### config.mk
export PLATFORM = ihp-sg13g2
export DESIGN_NAME = tdc_channel_cfg
export DESIGN_NICKNAME = d
export VERILOG_FILES = /design/src/rtl/tdc_channel_cfg_pkg.sv /design/src/rtl/tdc_cfg_notify_fsm.sv /design/src/rtl/tdc_channel_cfg.sv
export SDC_FILE = /design/constraint.sdc
export NUM_CORES = 1
export LEC_CHECK = 0
export BUFFER_PORTS_ARGS = -buffer_cell sg13g2_buf_2
export CAP_MARGIN = 25
export CORE_ASPECT_RATIO = 1.1
export CORE_UTILIZATION = 55
export DETAILED_ROUTE_END_ITERATION = 8
export HOLD_SLACK_MARGIN = 0.1
export PLACE_DENSITY = 0.87
export REMOVE_ABC_BUFFERS = 1
export SLEW_MARGIN = 20
export SYNTH_ARGS = -nofsm -noshare
export SYNTH_HDL_FRONTEND = slang
export SYNTH_SLANG_ARGS = --single-unit
### constraint.sdc
create_clock -name clk -period 1.55 [get_ports clk]
set_input_delay 0.0775 -clock clk [delete_from_list [all_inputs] [get_ports clk]]
set_output_delay 0.0775 -clock clk [all_outputs]
set_load 0.1 [all_outputs]
### src/rtl/tdc_channel_cfg_pkg.sv
// -----------------------------------------------------------------------------
// TDCChannelCfgPackage
// Shared definitions for the TDC channel configuration stage:
//   - register-port address map
//   - bit positions inside the CTRL register
//   - position of the master enable inside the published word
//   - handshake FSM state type
//   - helper that builds the "implemented channels" mask for a channel count
// -----------------------------------------------------------------------------
package TDCChannelCfgPackage;

    // Register-port address map
    localparam logic [1:0] ADDR_CH_MASK  = 2'd0;
    localparam logic [1:0] ADDR_CTRL     = 2'd1;
    localparam logic [1:0] ADDR_PUB_MASK = 2'd2;
    localparam logic [1:0] ADDR_PUB_CTRL = 2'd3;

    // CTRL register bit indices
    localparam int MASTER = 0;
    localparam int COMMIT = 1;
    localparam int AUTO   = 2;

    // Master enable position inside activate_channels
    localparam int MASTER_BIT = 16;

    // Consumer handshake states
    typedef enum logic [1:0] {
        IDLE  = 2'd0,
        ACK   = 2'd1,
        GUARD = 2'd2
    } fsm_state_e;

    // One bit set per implemented channel; bits at or above count stay 0.
    function automatic logic [15:0] channel_limit_mask(input int count);
        logic [15:0] m;
        m = '0;
        for (int i = 0; i < 16; i++) begin
            m[i] = (i < count);
        end
        return m;
    endfunction

endpackage

### src/rtl/tdc_cfg_notify_fsm.sv
// -----------------------------------------------------------------------------
// tdc_cfg_notify_fsm
// Owns the published configuration word and the consumer handshake:
// applies commits (immediately in IDLE, deferred while ACK/GUARD), tracks
// channel_changed and produces the one-cycle read acknowledge.
//
// Ports:
//   clk              system clock
//   reset            asynchronous active-high reset
//   commit_req_i     a commit is requested this cycle
//   commit_value_i   staged value after this edge (includes same-cycle write)
//   staged_value_i   staged value currently held (used for deferred commits)
//   read_req_i       consumer read request (level)
//   published_o      published word {master, mask[15:0]}
//   channel_changed_o published word changed, not yet acknowledged
//   read_ack_o       one-cycle acknowledge; published_o valid this cycle
//   apply_o          a commit is applied at the coming edge
// -----------------------------------------------------------------------------
module tdc_cfg_notify_fsm
    import TDCChannelCfgPackage::*;
(
    input  logic        clk,
    input  logic        reset,
    input  logic        commit_req_i,
    input  logic [16:0] commit_value_i,
    input  logic [16:0] staged_value_i,
    input  logic        read_req_i,
    output logic [16:0] published_o,
    output logic        channel_changed_o,
    output logic        read_ack_o,
    output logic        apply_o
);

    fsm_state_e  state_q, state_d;
    logic        pending_q, pending_d;
    logic [16:0] published_q, published_d;
    logic        changed_q, changed_d;
    logic        read_ack_q;
    logic        apply;
    logic [16:0] apply_value;
    logic        set_changed;
    logic        enter_ack;

    always_comb begin
        state_d     = state_q;
        pending_d   = pending_q;
        published_d = published_q;
        changed_d   = changed_q;
        apply       = 1'b0;
        apply_value = staged_value_i;
        set_changed = 1'b0;
        enter_ack   = 1'b0;

        case (state_q)
            IDLE: begin
                // A fresh commit carries the same-cycle write data; a
                // deferred-only commit takes whatever staging holds now.
                apply       = commit_req_i | pending_q;
                apply_value = commit_req_i ? commit_value_i : staged_value_i;
                pending_d   = 1'b0;
                if (apply) begin
                    published_d = apply_value;
                end else if (read_req_i) begin
                    // Ack is held off while a commit lands so the consumer
                    // always latches the newest value.
                    state_d = ACK;
                end
            end
            ACK: begin
                pending_d = pending_q | commit_req_i;
                state_d   = GUARD;
            end
            GUARD: begin
                // Request ignored here: consumer may drop it one cycle late.
                pending_d = pending_q | commit_req_i;
                state_d   = IDLE;
            end
            default: begin
                state_d   = IDLE;
                pending_d = 1'b0;
            end
        endcase

        set_changed = apply && (apply_value != published_q);
        enter_ack   = (state_q == IDLE) && (state_d == ACK);

        // Set has priority over the clear on ack entry.
        if (set_changed) begin
            changed_d = 1'b1;
        end else if (enter_ack) begin
            changed_d = 1'b0;
        end
    end

    always_ff @(posedge clk or posedge reset) begin
        if (reset) begin
            state_q     <= IDLE;
            pending_q   <= 1'b0;
            published_q <= '0;
            changed_q   <= 1'b0;
            read_ack_q  <= 1'b0;
        end else begin
            state_q     <= state_d;
            pending_q   <= pending_d;
            published_q <= published_d;
            changed_q   <= changed_d;
            read_ack_q  <= (state_d == ACK);
        end
    end

    assign published_o       = published_q;
    assign channel_changed_o = changed_q;
    assign read_ack_o        = read_ack_q;
    assign apply_o           = apply;

endmodule

### src/rtl/tdc_channel_cfg.sv
// -----------------------------------------------------------------------------
// tdc_channel_cfg
// Configuration register stage in front of the TDC channel-enable block.
// Host writes a staged channel mask / master enable through a 2-bit-address
// register port; commits publish the staged value on activate_channels, and
// the consumer fetches it with a read_active_channel / read_ack handshake.
//
// Optional build macro:
//   TDC_CFG_COMMIT_CNT_EN  adds an 8-bit wrapping count of applied commits,
//                          readable at address 3 bits [15:8] (0 otherwise).
//
// Ports:
//   clk                  system clock
//   reset                asynchronous active-high reset
//   cfg_wr / cfg_rd      host write / read strobes (one cycle each)
//   cfg_addr             register address
//   cfg_wdata            write data
//   cfg_rdata            read data (held between reads)
//   cfg_rvalid           one-cycle read data valid
//   activate_channels    published {master, mask[15:0]}
//   channel_changed      published value changed, not yet acknowledged
//   read_active_channel  consumer request (level)
//   read_ack             one-cycle acknowledge
// -----------------------------------------------------------------------------
module tdc_channel_cfg
    import TDCChannelCfgPackage::*;
#(
    parameter int CHANNEL_COUNT = 2
) (
    input  logic        clk,
    input  logic        reset,
    input  logic        cfg_wr,
    input  logic        cfg_rd,
    input  logic [1:0]  cfg_addr,
    input  logic [15:0] cfg_wdata,
    output logic [15:0] cfg_rdata,
    output logic        cfg_rvalid,
    output logic [16:0] activate_channels,
    output logic        channel_changed,
    input  logic        read_active_channel,
    output logic        read_ack
);

    localparam logic [15:0] CH_LIMIT = channel_limit_mask(CHANNEL_COUNT);

    logic [15:0] staged_mask_q, staged_mask_d;
    logic        staged_master_q, staged_master_d;
    logic        auto_commit_q, auto_commit_d;
    logic [15:0] cfg_rdata_q, cfg_rdata_d;
    logic        cfg_rvalid_q;

    logic        wr_mask;
    logic        wr_ctrl;
    logic        commit_req;
    logic        apply;
    logic [16:0] published;
    logic [7:0]  commit_cnt;

    assign wr_mask = cfg_wr && (cfg_addr == ADDR_CH_MASK);
    assign wr_ctrl = cfg_wr && (cfg_addr == ADDR_CTRL);

    always_comb begin
        staged_mask_d   = wr_mask ? (cfg_wdata & CH_LIMIT) : staged_mask_q;
        staged_master_d = wr_ctrl ? cfg_wdata[MASTER] : staged_master_q;
        auto_commit_d   = wr_ctrl ? cfg_wdata[AUTO]   : auto_commit_q;
    end

    // Auto-commit uses its pre-write value, so the write that turns it on
    // does not itself commit.
    assign commit_req = (wr_ctrl && cfg_wdata[COMMIT]) ||
                        (auto_commit_q && (wr_mask || wr_ctrl));

    tdc_cfg_notify_fsm u_notify (
        .clk               (clk),
        .reset             (reset),
        .commit_req_i      (commit_req),
        .commit_value_i    ({staged_master_d, staged_mask_d}),
        .staged_value_i    ({staged_master_q, staged_mask_q}),
        .read_req_i        (read_active_channel),
        .published_o       (published),
        .channel_changed_o (channel_changed),
        .read_ack_o        (read_ack),
        .apply_o           (apply)
    );

`ifdef TDC_CFG_COMMIT_CNT_EN
    logic [7:0] commit_cnt_q;

    always_ff @(posedge clk or posedge reset) begin
        if (reset) begin
            commit_cnt_q <= '0;
        end else if (apply) begin
            commit_cnt_q <= commit_cnt_q + 8'd1;
        end
    end

    assign commit_cnt = commit_cnt_q;
`else
    logic unused_apply;
    assign unused_apply = apply;
    assign commit_cnt   = 8'd0;
`endif

    always_comb begin
        cfg_rdata_d = cfg_rdata_q;
        if (cfg_rd) begin
            case (cfg_addr)
                ADDR_CH_MASK:  cfg_rdata_d = staged_mask_q;
                ADDR_CTRL:     cfg_rdata_d = {13'b0, auto_commit_q, 1'b0, staged_master_q};
                ADDR_PUB_MASK: cfg_rdata_d = published[15:0];
                default:       cfg_rdata_d = {commit_cnt, 7'b0, published[MASTER_BIT]};
            endcase
        end
    end

    always_ff @(posedge clk or posedge reset) begin
        if (reset) begin
            staged_mask_q   <= '0;
            staged_master_q <= 1'b0;
            auto_commit_q   <= 1'b0;
            cfg_rdata_q     <= '0;
            cfg_rvalid_q    <= 1'b0;
        end else begin
            staged_mask_q   <= staged_mask_d;
            staged_master_q <= staged_master_d;
            auto_commit_q   <= auto_commit_d;
            cfg_rdata_q     <= cfg_rdata_d;
            cfg_rvalid_q    <= cfg_rd;
        end
    end

    assign cfg_rdata         = cfg_rdata_q;
    assign cfg_rvalid        = cfg_rvalid_q;
    assign activate_channels = published;

endmodule

==> Yosys cells after proc, flatten, opt, wreduce, memory -nomap -nowiden <==
Index checks and enable logic that the tools add are counted.
{ "totals": {"reg_bits": 57, "input_bits": 23, "output_inout_bits": 36, "elab_cells": 42} }
{ "op_classes": {"mux": 12, "n_bitwise": 1, "reduce_logical": 13, "n_eq_ne": 6} }
{ "ops": {"columns": ["operator", "n"], "rows": [
  ["$pmux W16 S3", 1],
  ["$mux W17", 2],
  ["$ne A17 B17 Y1", 1],
  ["$mux W16", 1],
  ["$eq A2 B1 Y1 const B", 3],
  ["$logic_and A1 B1 Y1", 6],
  ["$mux W1", 5],
  ["$eq A2 B2 Y1 const B", 2],
  ["$logic_not A2 Y1", 2],
  ["$mux W2", 2],
  ["$pmux W2 S2", 1],
  ["$logic_or A1 B1 Y1", 2],
  ["$reduce_and A2 Y1", 1],
  ["$reduce_bool A2 Y1", 1],
  ["$reduce_or A2 Y1", 1],
  ["$or A1 B1 Y1", 1]
]} }

==> Longest topological paths before layout <==
Gate-level depths: netlist (run 1).
{ "depth": {"depth_word": 12, "depth_mapped": 8, "depth_no_buf": 6} }

==> Hierarchy <==
Synthesis (run 1) repeated with hierarchy kept, for this count alone.
{ "hier_totals": {"cells_unflattened": 314, "area_unflattened_um2": 5341.4} }
{ "modules_own_cells": {"columns": ["mod", "seq_area_each_um2", "area_per_inst_um2", "instances", "cells_each"], "rows": [
  ["tdc_channel_cfg", 1714.6, 2730.6, 1, 136],
  ["tdc_cfg_notify_fsm", 1028.8, 2610.7, 1, 178]
]} }

==> Worst setup path before layout (run 1) <==
No wires, ideal clock.
{ "synth_timing": {"kind": "flip-flop to flip-flop", "from": "reg u_notify.state_q[0]", "to": "reg u_notify.changed_q, in the netlist u_notify.channel_changed_o", "required_ps": 1427, "t_arrival_ps": 1267, "path_stages_with_launch": 8, "setup_slack_ps": 160, "path_buffers": 1, "setup_time_ps": 123, "cell_sequence": "dfrbpq_1 -> nor2_1 -> and4_2 -> buf_8 -> nand4_1 -> o21ai_1 -> and4_1 -> a21oi_1"} }
{ "synth_via": {"elab_chain_cells": 6, "elab_cells_between_ends": 13} }
{ "synth_lines": {"columns": ["element", "line_no", "source"], "rows": [
  ["from (decl)", "tdc_cfg_notify_fsm.sv:34", "fsm_state_e state_q, state_d;"],
  ["from (signal assigned)", "tdc_cfg_notify_fsm.sv:103", "state_q <= state_d;"],
  ["$mux W2", "tdc_cfg_notify_fsm.sv:63", "end else if (read_req_i) begin"],
  ["$mux W2", "tdc_cfg_notify_fsm.sv:61", "if (apply) begin"],
  ["$pmux W2 S2", "tdc_cfg_notify_fsm.sv:54", "case (state_q)"],
  ["$eq A2 B1 Y1", "tdc_cfg_notify_fsm.sv:85", "enter_ack = (state_q == IDLE) && (state_d == ACK);"],
  ["$logic_and A1 B1 Y1", "tdc_cfg_notify_fsm.sv:85", null],
  ["$reduce_bool A2 Y1 (no source line)", null, null],
  ["to (signal assigned)", "tdc_cfg_notify_fsm.sv:106", "changed_q <= changed_d;"],
  ["to (decl)", "tdc_cfg_notify_fsm.sv:37", "logic changed_q, changed_d;"]
]} }
Several ways; a longest one is shown, not always the timed one.
A chain may end at the register's enable or synchronous reset.

==> Worst setup path after layout (run 1) <==
Ends and elaborated chain as after synthesis.

==> results of run 1 <==
metrics by stage:
| step | TNS [ns] | total power, mW |
|---|---|---|
| 2_1_floorplan | -2.94 | 2.77 |
| 3_3_place_gp | 0 | 2.95 |
| 3_5_place_dp | 0 | 2.97 |
| 4_1_cts | 0 | 3.46 |
| 5_1_grt | 0 | 3.56 |
| 6_report | 0 | 3.43 |
worst max-delay path, stage by stage (launching register included):
cell and delay, ns:
dfrbpq_1 0.22, nor2_1 0.11, and4_2 0.29, buf_1 0.17, o21ai_1 0.09, a21oi_1 0.11, and4_1 0.19, a21oi_1 0.06
synthesized netlist by cell type (all sizes together):
cell and instances:
a22oi 8, mux4 1, buf 14, nor4 2, nand3 19, o21ai 34, a21o 4, nand4 5
inv 24, nand2 3, and4 3, nand3b 1, a21oi 12, nand2b 16, xor2 1, mux2 22
dfrbpq 56, nor2 23, xnor2 7, and2 1, nor2b 18
routing by layer:
metal / vias to the layer above / global-route usage [%]
Metal1: 1130 / -
Metal2: 952 / 20.6
Metal3: 57 / 10.5
Metal4: 0 / 0
Metal5: - / 0
registers in the layout, indices dropped and copies added (netlist names):
name,flops
auto_commit_q,1
staged_master_q,1
u_notify.pending_q,1
u_notify.published_o,17
u_notify.state_q,2
u_notify.channel_changed_o,1
cfg_rvalid,1
cfg_rdata,16
staged_mask_q,16
final cells by class:
cell class / count / area [sq um] / share of cell area, %
Clock buffer: 9 / 131 / 2.32
Timing Repair Buffer: 77 / 697 / 12.4
Sequential cell: 56 / 2740 / 48.7
Inverter: 24 / 131 / 2.32
Multi-Input combinational cell: 180 / 1940 / 34.3
cell families after synthesis:
logic type | after synthesis
AO/OA/AOI/OAI | 58
multiplexers | 23
XOR/XNOR | 8
AND/OR/NAND/NOR | 91
flip-flops | 56
buffers and inverters | 38
where the power goes:
part | internal [mW] | switching, mW
clock | 0.214 | 0.281
sequential | 2.11 | 0.0786
combinational | 0.231 | 0.516
total | 2.56 | 0.876
final timing paths:
kind,startpoint,to,cells past startpoint
max,u_notify.state_q[0],u_notify.channel_changed_o,7
min,cfg_addr[1],cfg_rdata[11],3
max reg2reg,u_notify.state_q[0],u_notify.channel_changed_o,7
min reg2reg,cfg_rdata[5],cfg_rdata[5],2
max in group asynchronous,reset,u_notify.published_o[15],4
min in group asynchronous,reset,staged_mask_q[9],2
==> flow_metrics.py, run 1 <==
metrics = {
    "pwr": {
        "power_density_nw_per_um2": 609,
        "p_leak_nw": 208,
        "irDropWorstVdd_mv": 3.50,
    },
    "setup_path": {
        "end_kind": "flop",
        "cp.required_ns": 1.67,
        "r2r_setup_slack_ns": 0.19,
        "setup.worst_path.start_class": "flop",
        "critPathKind": "reg -> reg",
        "arrival_ns": 1.48,
        "cp_max_fo": 7,
    },
    "place": {
        "pre_cts_ws_ns": 0.206,
        "dp_hpwl_mm": 6.71,
        "numPortBuffers": 45,
        "placed_area_sq_um": 5430,
        "gp_congestion": 0.462,
        "dp.cells": 332,
    },
    "clocking": {
        "numCtsBuffers": 9,
        "cts_resized": 0,
        "htree_levels": 3,
        "cts_setup_buffers": 0,
        "clk_pin_slew_ns": 0.05,
        "holdBufCountCts": 5,
        "cts_tree": "done",
        "clockRootBuffer": "buf_4",
        "clk_path_buf_depth": 2,
        "clock_latency_ns": 0.23,
        "cts.sinks": 56,
    },
    "grt": {
        "overflow": 0,
        "grt_antenna_before_repair": 0,
        "track_usage_pct": 7.45,
        "grt_max_degree": 9,
        "grt_pass1_vias": 2213,
        "grt_pass1_wl_mm": 14.0,
    },
    "sta": {
        "finalMaxSlewViolations": 0,
        "drv_fanout": 0,
        "worst_slack_ns": 0.188,
        "fmax_mhz": 734,
        "worst_pin_slew_ns": 0.222,
        "skew_ns": 0.00561,
        "hold_viol_final": 0,
        "rsz0062_at_grt": "false",
        "post-route-period-util_pct": 87.9,
        "final-setup-viol-count": 0,
        "relSlewSlack_pct": 91.1,
        "min_period_ns": 1.36,
        "whs_ns": 0.147,
    },
    "logic_synthesis": {
        "synth_top_area_share_pct": 55.5,
        "muxShareOfSynthArea_pct": 8.84,
        "synthSimpleGateAreaFrac_pct": 16.7,
        "synth-compound-area-share_pct": 11.2,
        "synth-seq-cells": 56,
        "synthTopCellsByArea": "dfrbpq_1 55%, mux2_1 8.1%, o21ai_1 6.2%, nand3_1 3.5%, nor2_1 3.4%",
        "synth_comb_area_leader": "simple AND/OR/NAND/NOR gates",
        "synth_warnings": 1,
        "synth_top_area_cell": "dfrbpq_1",
        "synthCells": 274,
        "avgSynthCellArea_sq_um": 18.1,
        "syn-cell-area_sq_um": 4950,
        "ys_seq_area_share_pct": 55.5,
        "ys_types": 26,
        "synth-xor-area-share_pct": 2.35,
    },
    "route": {
        "wl_per_cell_um": 25.1,
        "detailroute.wirelength.metal4_um": 364,
        "dr.pass1.iters": 4,
        "drt-initial-drc-count": 154,
        "drt_drc_violations_left": 0,
        "via_per_inst": 6.18,
        "metal3RoutedLength_mm": 3.57,
        "top_layer": "Metal4",
        "totalWireLength_mm": 8.68,
        "antenna_left": 0,
        "vias": 2139,
        "wl_metal2_mm": 4.75,
    },
    "floorplan": {
        "coreArea_sq_um": 8480,
        "die_x_um": 125,
        "ios": 59,
        "rows": 25,
        "initial_core_util_pct": 58.3,
        "dieArea_sq_um": 16900,
        "fp.dieH_um": 134,
        "nWellTaps": 0,
    },
    "cells_and_area": {
        "n_fill_cell": 419,
        "final_cell_mix": "56 x dfrbpq_1, 47 x buf_2, 34 x o21ai_1",
        "utilization_pct": 66.5,
        "nets": 371,
        "final_common_cell": "dfrbpq_1",
        "n_antenna_cell": 0,
        "area_growth_syn_to_layout_pct": 14.0,
        "drive_gt1_share_pct": 17.3,
        "finalNonFillerCells": 346,
        "final_area_sq_um": 5640,
    },
    "status": {
        "status": "complete, no violations",
    },
    "worst_hold_path": {
        "hp-class": "in -> reg",
    },
    "job": {
        "maxCapViolations": 0,
    },
}
Note: power is estimated with default switching activity, not from simulation.
==> run 2: changes to the inputs <==
==> constraint.sdc (replaced) <==
create_clock -name clk -period 1.3 [get_ports clk]
set_input_delay 0.065 -clock clk [delete_from_list [all_inputs] [get_ports clk]]
set_output_delay 0.065 -clock clk [all_outputs]
set_load 0.1 [all_outputs]
==> flow_metrics.py, run 2 (synthesis results as in run 1) <==
metrics = {
    "cells_and_area": {
        "n_fill_cell": 403,
        "nets": 378,
        "multi_input_area_sq_um": 1940,
        "drive_gt1_share_pct": 17.8,
        "finalNonFillerCells": 353,
        "final_cell_mix": "56 x dfrbpq_1, 51 x buf_2, 34 x o21ai_1",
        "n_antenna_cell": 0,
        "regArea_sq_um": 2740,
        "final_common_cell": "dfrbpq_1",
        "largest_reg_flops": 17,
        "area_growth_syn_to_layout_pct": 15.0,
    },
    "place": {
        "dp.cells": 338,
        "dp_hpwl_mm": 7.09,
        "numPortBuffers": 45,
        "pre_cts_ws_ns": 0.0465,
        "gp_congestion": 0.462,
    },
    "setup_path": {
        "cp_max_fo": 8,
        "r2r-start": "u_notify.state_q[0]",
        "r2r_cells": 7,
        "cp.required_ns": 1.40,
        "r2r_setup_slack_ns": 0.09,
        "cp_cell_sequence": "dlygate4sd3_1 > buf_2 > a21o_1 > a21oi_1 > nor2b_1 > buf_2 > buf_2 > nand3_1 > o21ai_1",
        "cp_slowest_cell": "dlygate4sd3_1",
        "crit_top_cell": "buf_2",
        "r2r-end": "u_notify.channel_changed_o",
        "critPathKind": "in -> reg",
        "end_kind": "flop",
        "crit_buf_inv": 4,
        "cpPeakStageDelay_ns": 0.36,
        "crit_family": "buffers and inverters",
        "arrival_ns": 1.31,
        "setup.worst_path.start_class": "input port",
    },
    "clocking": {
        "clockRootBuffer": "buf_4",
        "cts.sinks": 56,
        "clk_path_buf_depth": 2,
        "numCtsBuffers": 9,
        "clk_pin_slew_ns": 0.05,
        "htree_levels": 3,
        "clock_latency_ns": 0.23,
        "cts_tree": "done",
    },
    "grt": {
        "grt_use_metal2_pct": 20.7,
        "track_usage_pct": 7.66,
        "grt_antenna_before_repair": 0,
        "metal4_usage_pct": 0.401,
        "grt_pass1_vias": 2194,
        "grt_max_degree": 9,
        "grt-busiest-layer": "Metal2",
        "grt_pass1_wl_mm": 14.3,
        "metal3_usage_pct": 10.9,
        "overflow": 0,
    },
    "route": {
        "antenna_left": 0,
        "drt_drc_violations_left": 0,
        "drt-initial-drc-count": 215,
        "totalWireLength_mm": 8.97,
        "via_per_inst": 6.09,
        "vias": 2150,
        "wl_per_cell_um": 25.4,
        "dr.pass1.iters": 5,
    },
    "pwr": {
        "sw_frac_of_total_pct": 25.7,
        "clockPowerShare_pct": 14.5,
        "power.internal_mw": 3.06,
        "p_sw_mw": 1.06,
        "power_density_nw_per_um2": 724,
        "combPwrFrac_pct": 22.3,
        "irDropWorstVdd_mv": 3.99,
        "p_leak_nw": 208,
        "seqPwrFrac_pct": 63.2,
    },
    "sta": {
        "hold_viol_final": 0,
        "final-setup-viol-count": 0,
        "min_period_ns": 1.21,
        "skew_ns": 0.00692,
        "rsz0062_at_grt": "false",
        "fmax_mhz": 827,
        "worst_slack_ns": 0.0903,
        "relSlewSlack_pct": 90.1,
        "worst_pin_slew_ns": 0.248,
        "post-route-period-util_pct": 93.1,
        "finalMaxSlewViolations": 0,
        "drv_fanout": 0,
    },
    "floorplan": {
        "ios": 59,
        "rows": 25,
        "fp.dieH_um": 134,
        "coreArea_sq_um": 8480,
        "dieArea_sq_um": 16900,
        "die_x_um": 125,
        "nWellTaps": 0,
        "initial_core_util_pct": 58.3,
    },
    "status": {
        "status": "complete, no violations",
    },
    "worst_hold_path": {
        "hp-class": "in -> async",
    },
    "job": {
        "maxCapViolations": 0,
    },
}
run 2: changes by cell type in the layout (fill, tap and decap cells not counted), sizes merged:
cell | previous run | this run
buf | 81 | 88
run 2: worst min-delay path: stages:
cell,delay (ns)
buf_2,0.06
inv_1,0.04
buf_2,0.13
run 2: area by class of cell:
type / instances / share of cell area (%)
Inverter: 24 / 2.30
Sequential cell: 56 / 48.2
Clock buffer: 9 / 2.30
Timing Repair Buffer: 84 / 13.1
Multi-Input combinational cell: 180 / 34.0
run 2: worst max path at each step:
stage               slack [ns]                         end           startpoint  cells past startpoint
CTS                       0.05  u_notify.channel_changed_o  u_notify.state_q[0]                      7
floorplan                -0.43     u_notify.published_o[1]  u_notify.state_q[0]                      3
detailed placement        0.05  u_notify.channel_changed_o               cfg_wr                      8
finish                    0.09     u_notify.published_o[3]         cfg_wdata[1]                      9
global route             0.003  u_notify.channel_changed_o  u_notify.state_q[0]                      7
global placement          0.10  u_notify.channel_changed_o  u_notify.state_q[0]                      7
run 2: metrics by stage:
step | hold WS [ns] | cell area [sq um] | total power, mW | util, % | TNS (ns)
after floorplan | 0.0972 | 4810 | 3.31 | - | -7.44
after global placement | 0.258 | 5470 | 3.52 | 64.4 | 0
after detailed placement | 0.256 | 5470 | 3.55 | 64.4 | 0
after CTS | 0.162 | 5680 | 4.14 | 67.0 | 0
after global routing | 0.173 | 5690 | 4.25 | 67.1 | 0
final | 0.182 | 5690 | 4.12 | 67.1 | 0
run 2: power groups by stage:
stage	Sequential, mW	Combinational (mW)	Clock [mW]
2_1_floorplan	3.01	0.294	0
3_3_place_gp	2.63	0.894	0
3_5_place_dp	2.64	0.908	0
4_1_cts	2.60	0.920	0.614
5_1_grt	2.61	0.969	0.667
6_report	2.60	0.916	0.597
run 2: layer usage:
metal   wire length (um)  vias to the layer above
Metal5                 8                        -
Metal4               443                        2
Metal3              3590                       64
Metal2              4930                      942
Metal1                 -                     1142
run 2: what timing repair did:
| item | CTS | global route |
|---|---|---|
| hold endpoints to repair | 6 | 0 |
| setup endpoints to repair | 0 | 3 |
| hold buffers | 5 | 0 |
| resized for setup | 0 | 1 |
| setup buffers | 0 | 1 |
==> run 3: changes to the inputs <==
--- a/config.mk
+++ b/config.mk
@@ -6,12 +6,13 @@
 export NUM_CORES = 1
 export LEC_CHECK = 0
 export BUFFER_PORTS_ARGS = -buffer_cell sg13g2_buf_2
-export CAP_MARGIN = 25
+export CAP_MARGIN = 20
 export CORE_ASPECT_RATIO = 1.1
-export CORE_UTILIZATION = 55
+export CORE_UTILIZATION = 56
+export CTS_BUF_LIST = sg13g2_buf_2 sg13g2_buf_4 sg13g2_buf_8
 export DETAILED_ROUTE_END_ITERATION = 8
 export HOLD_SLACK_MARGIN = 0.1
-export PLACE_DENSITY = 0.87
+export PLACE_DENSITY = 0.88
 export REMOVE_ABC_BUFFERS = 1
 export SLEW_MARGIN = 20
 export SYNTH_ARGS = -nofsm -noshare
==> flow_metrics.py, run 3 (synthesis results as in run 1) <==
metrics = {
    "cells_and_area": {
        "drive_gt1_share_pct": 18.8,
        "area_growth_syn_to_layout_pct": 15.0,
        "largest_reg_flops": 17,
        "finalNonFillerCells": 352,
        "final_common_cell": "dfrbpq_1",
        "n_antenna_cell": 0,
        "nets": 377,
        "n_fill_cell": 411,
        "final_cell_mix": "56 x dfrbpq_1, 54 x buf_2, 34 x o21ai_1",
    },
    "job": {
        "maxCapViolations": 0,
    },
    "grt": {
        "grt_max_degree": 9,
        "grt_antenna_before_repair": 0,
        "overflow": 0,
        "track_usage_pct": 7.81,
        "grt_pass1_wl_mm": 14.5,
        "grt_pass1_vias": 2259,
    },
    "setup_path": {
        "cp_max_fo": 8,
        "crit_family": "buffers and inverters",
        "arrival_ns": 1.33,
        "crit_top_cell": "buf_2",
        "crit_path_start": "cfg_wdata[1]",
        "r2r-start": "u_notify.state_q[1]",
        "cp_slowest_cell": "dlygate4sd3_1",
        "crit_cells": 9,
        "r2r_setup_slack_ns": 0.09,
        "cpPeakStageDelay_ns": 0.35,
        "r2r-end": "u_notify.channel_changed_o",
        "critPathKind": "in -> reg",
        "cp.required_ns": 1.40,
        "cp_cell_sequence": "dlygate4sd3_1 > buf_2 > a21o_1 > a21oi_1 > nor2b_1 > buf_2 > buf_2 > nand3_1 > o21ai_1",
        "crit_buf_inv": 4,
        "r2r_cells": 7,
        "end_kind": "flop",
        "setup.worst_path.start_class": "input port",
        "crit_end": "u_notify.published_o[11]",
    },
    "route": {
        "totalWireLength_mm": 9.05,
        "drt-initial-drc-count": 152,
        "antenna_left": 0,
        "wl_per_cell_um": 25.7,
        "via_per_inst": 6.32,
        "vias": 2226,
        "drt_drc_violations_left": 0,
        "dr.pass1.iters": 4,
    },
    "worst_hold_path": {
        "min_from": "cfg_addr[1]",
        "hp-class": "in -> reg",
    },
    "place": {
        "numPortBuffers": 45,
        "dp.cells": 338,
        "gp_congestion": 0.473,
        "dp_hpwl_mm": 6.98,
    },
    "sta": {
        "skew_ns": 0.00444,
        "drv_fanout": 0,
        "fmax_mhz": 814,
        "worst_pin_slew_ns": 0.287,
        "post-route-period-util_pct": 94.6,
        "min_period_ns": 1.23,
        "finalMaxSlewViolations": 0,
        "rsz0062_at_grt": "false",
        "whs_ns": 0.135,
        "final-setup-viol-count": 0,
        "relSlewSlack_pct": 88.5,
        "hold_viol_final": 0,
    },
    "status": {
        "status": "complete, no violations",
    },
    "pwr": {
        "irDropWorstVdd_mv": 10.0,
        "power_density_nw_per_um2": 725,
        "p_leak_nw": 204,
    },
    "clocking": {
        "clock_latency_ns": 0.23,
        "clk_pin_slew_ns": 0.05,
        "clk_path_buf_depth": 2,
        "cts.sinks": 56,
        "cts_tree": "done",
        "clockRootBuffer": "buf_4",
        "htree_levels": 3,
        "numCtsBuffers": 9,
    },
    "floorplan": {
        "nWellTaps": 0,
        "die_x_um": 125,
        "ios": 59,
        "fp.dieH_um": 134,
        "initial_core_util_pct": 58.6,
        "rows": 25,
        "coreArea_sq_um": 8440,
        "dieArea_sq_um": 16600,
    },
}
-- run 3: cell types whose count changed in the layout (fill, tap and decap cells not counted), sizes merged --
cell  change
buf       -1
-- run 3: layout make-up --
cell class | instances | area [sq um] | area share [%]
Clock buffer | 9 | 131 | 2.30
Inverter | 24 | 131 | 2.30
Multi-Input combinational cell | 180 | 1940 | 34.0
Sequential cell | 56 | 2740 | 48.2
Timing Repair Buffer | 83 | 746 | 13.1
-- run 3: how the worst min path moves through the flow --
| stage | endpoint | slack, ns | cells past startpoint |
|---|---|---|---|
| 5_1_grt | cfg_rdata[1] | 0.15 | 4 |
| 6_report | cfg_rdata[1] | 0.14 | 4 |
| 3_5_place_dp | cfg_rvalid | 0.20 | 1 |
| 2_1_floorplan | cfg_rvalid | 0.1 | 0 |
| 3_3_place_gp | cfg_rvalid | 0.20 | 1 |
| 4_1_cts | cfg_rdata[1] | 0.14 | 4 |
-- run 3: what timing repair did --
| item | 4_1_cts | 5_1_grt |
|---|---|---|
| endpoints found under the hold margin | 7 | 0 |
| hold buffers | 5 | 0 |
| setup buffers | 0 | 0 |
| resized for setup | 0 | 1 |
| endpoints found under the setup margin | 0 | 6 |
-- run 3: worst reg2reg max path: cells and delay by family, from the launching register on --
kind                   cells  stage delay (ns)
AO/OA/AOI/OAI              3             0.25
buffers and inverters      1             0.14
flip-flops                 1             0.23
AND/OR/NAND/NOR            3             0.48
-- run 3: power by group --
| part | switching, mW | internal (mW) |
|---|---|---|
| combinational | 0.625 | 0.289 |
| clock | 0.338 | 0.255 |
| sequential | 0.0921 | 2.52 |
| total | 1.05 | 3.07 |
-- run 3: stage by stage --
step | instance area, sq um | total power [mW] | TNS, ns | utilization (%) | setup slack [ns]
floorplan | 4810 | 3.31 | -7.44 | - | -0.435
global placement | 5470 | 3.53 | 0 | 64.9 | 0.100
detailed placement | 5470 | 3.55 | 0 | 64.9 | 0.0558
CTS | 5680 | 4.14 | 0 | 67.4 | 0.0600
global route | 5690 | 4.25 | 0 | 67.4 | 0.00881
finish | 5690 | 4.12 | 0 | 67.4 | 0.0708
-- run 3: layer usage --
metal | up-vias | part of all wire [%] | wire, um | GRT usage (%)
Metal5 | - | 0 | 0 | 0
Metal4 | 0 | 4.7 | 423 | 0.232
Metal3 | 75 | 41 | 3760 | 10.9
Metal2 | 1015 | 54 | 4870 | 21.6
Metal1 | 1136 | - | - | -
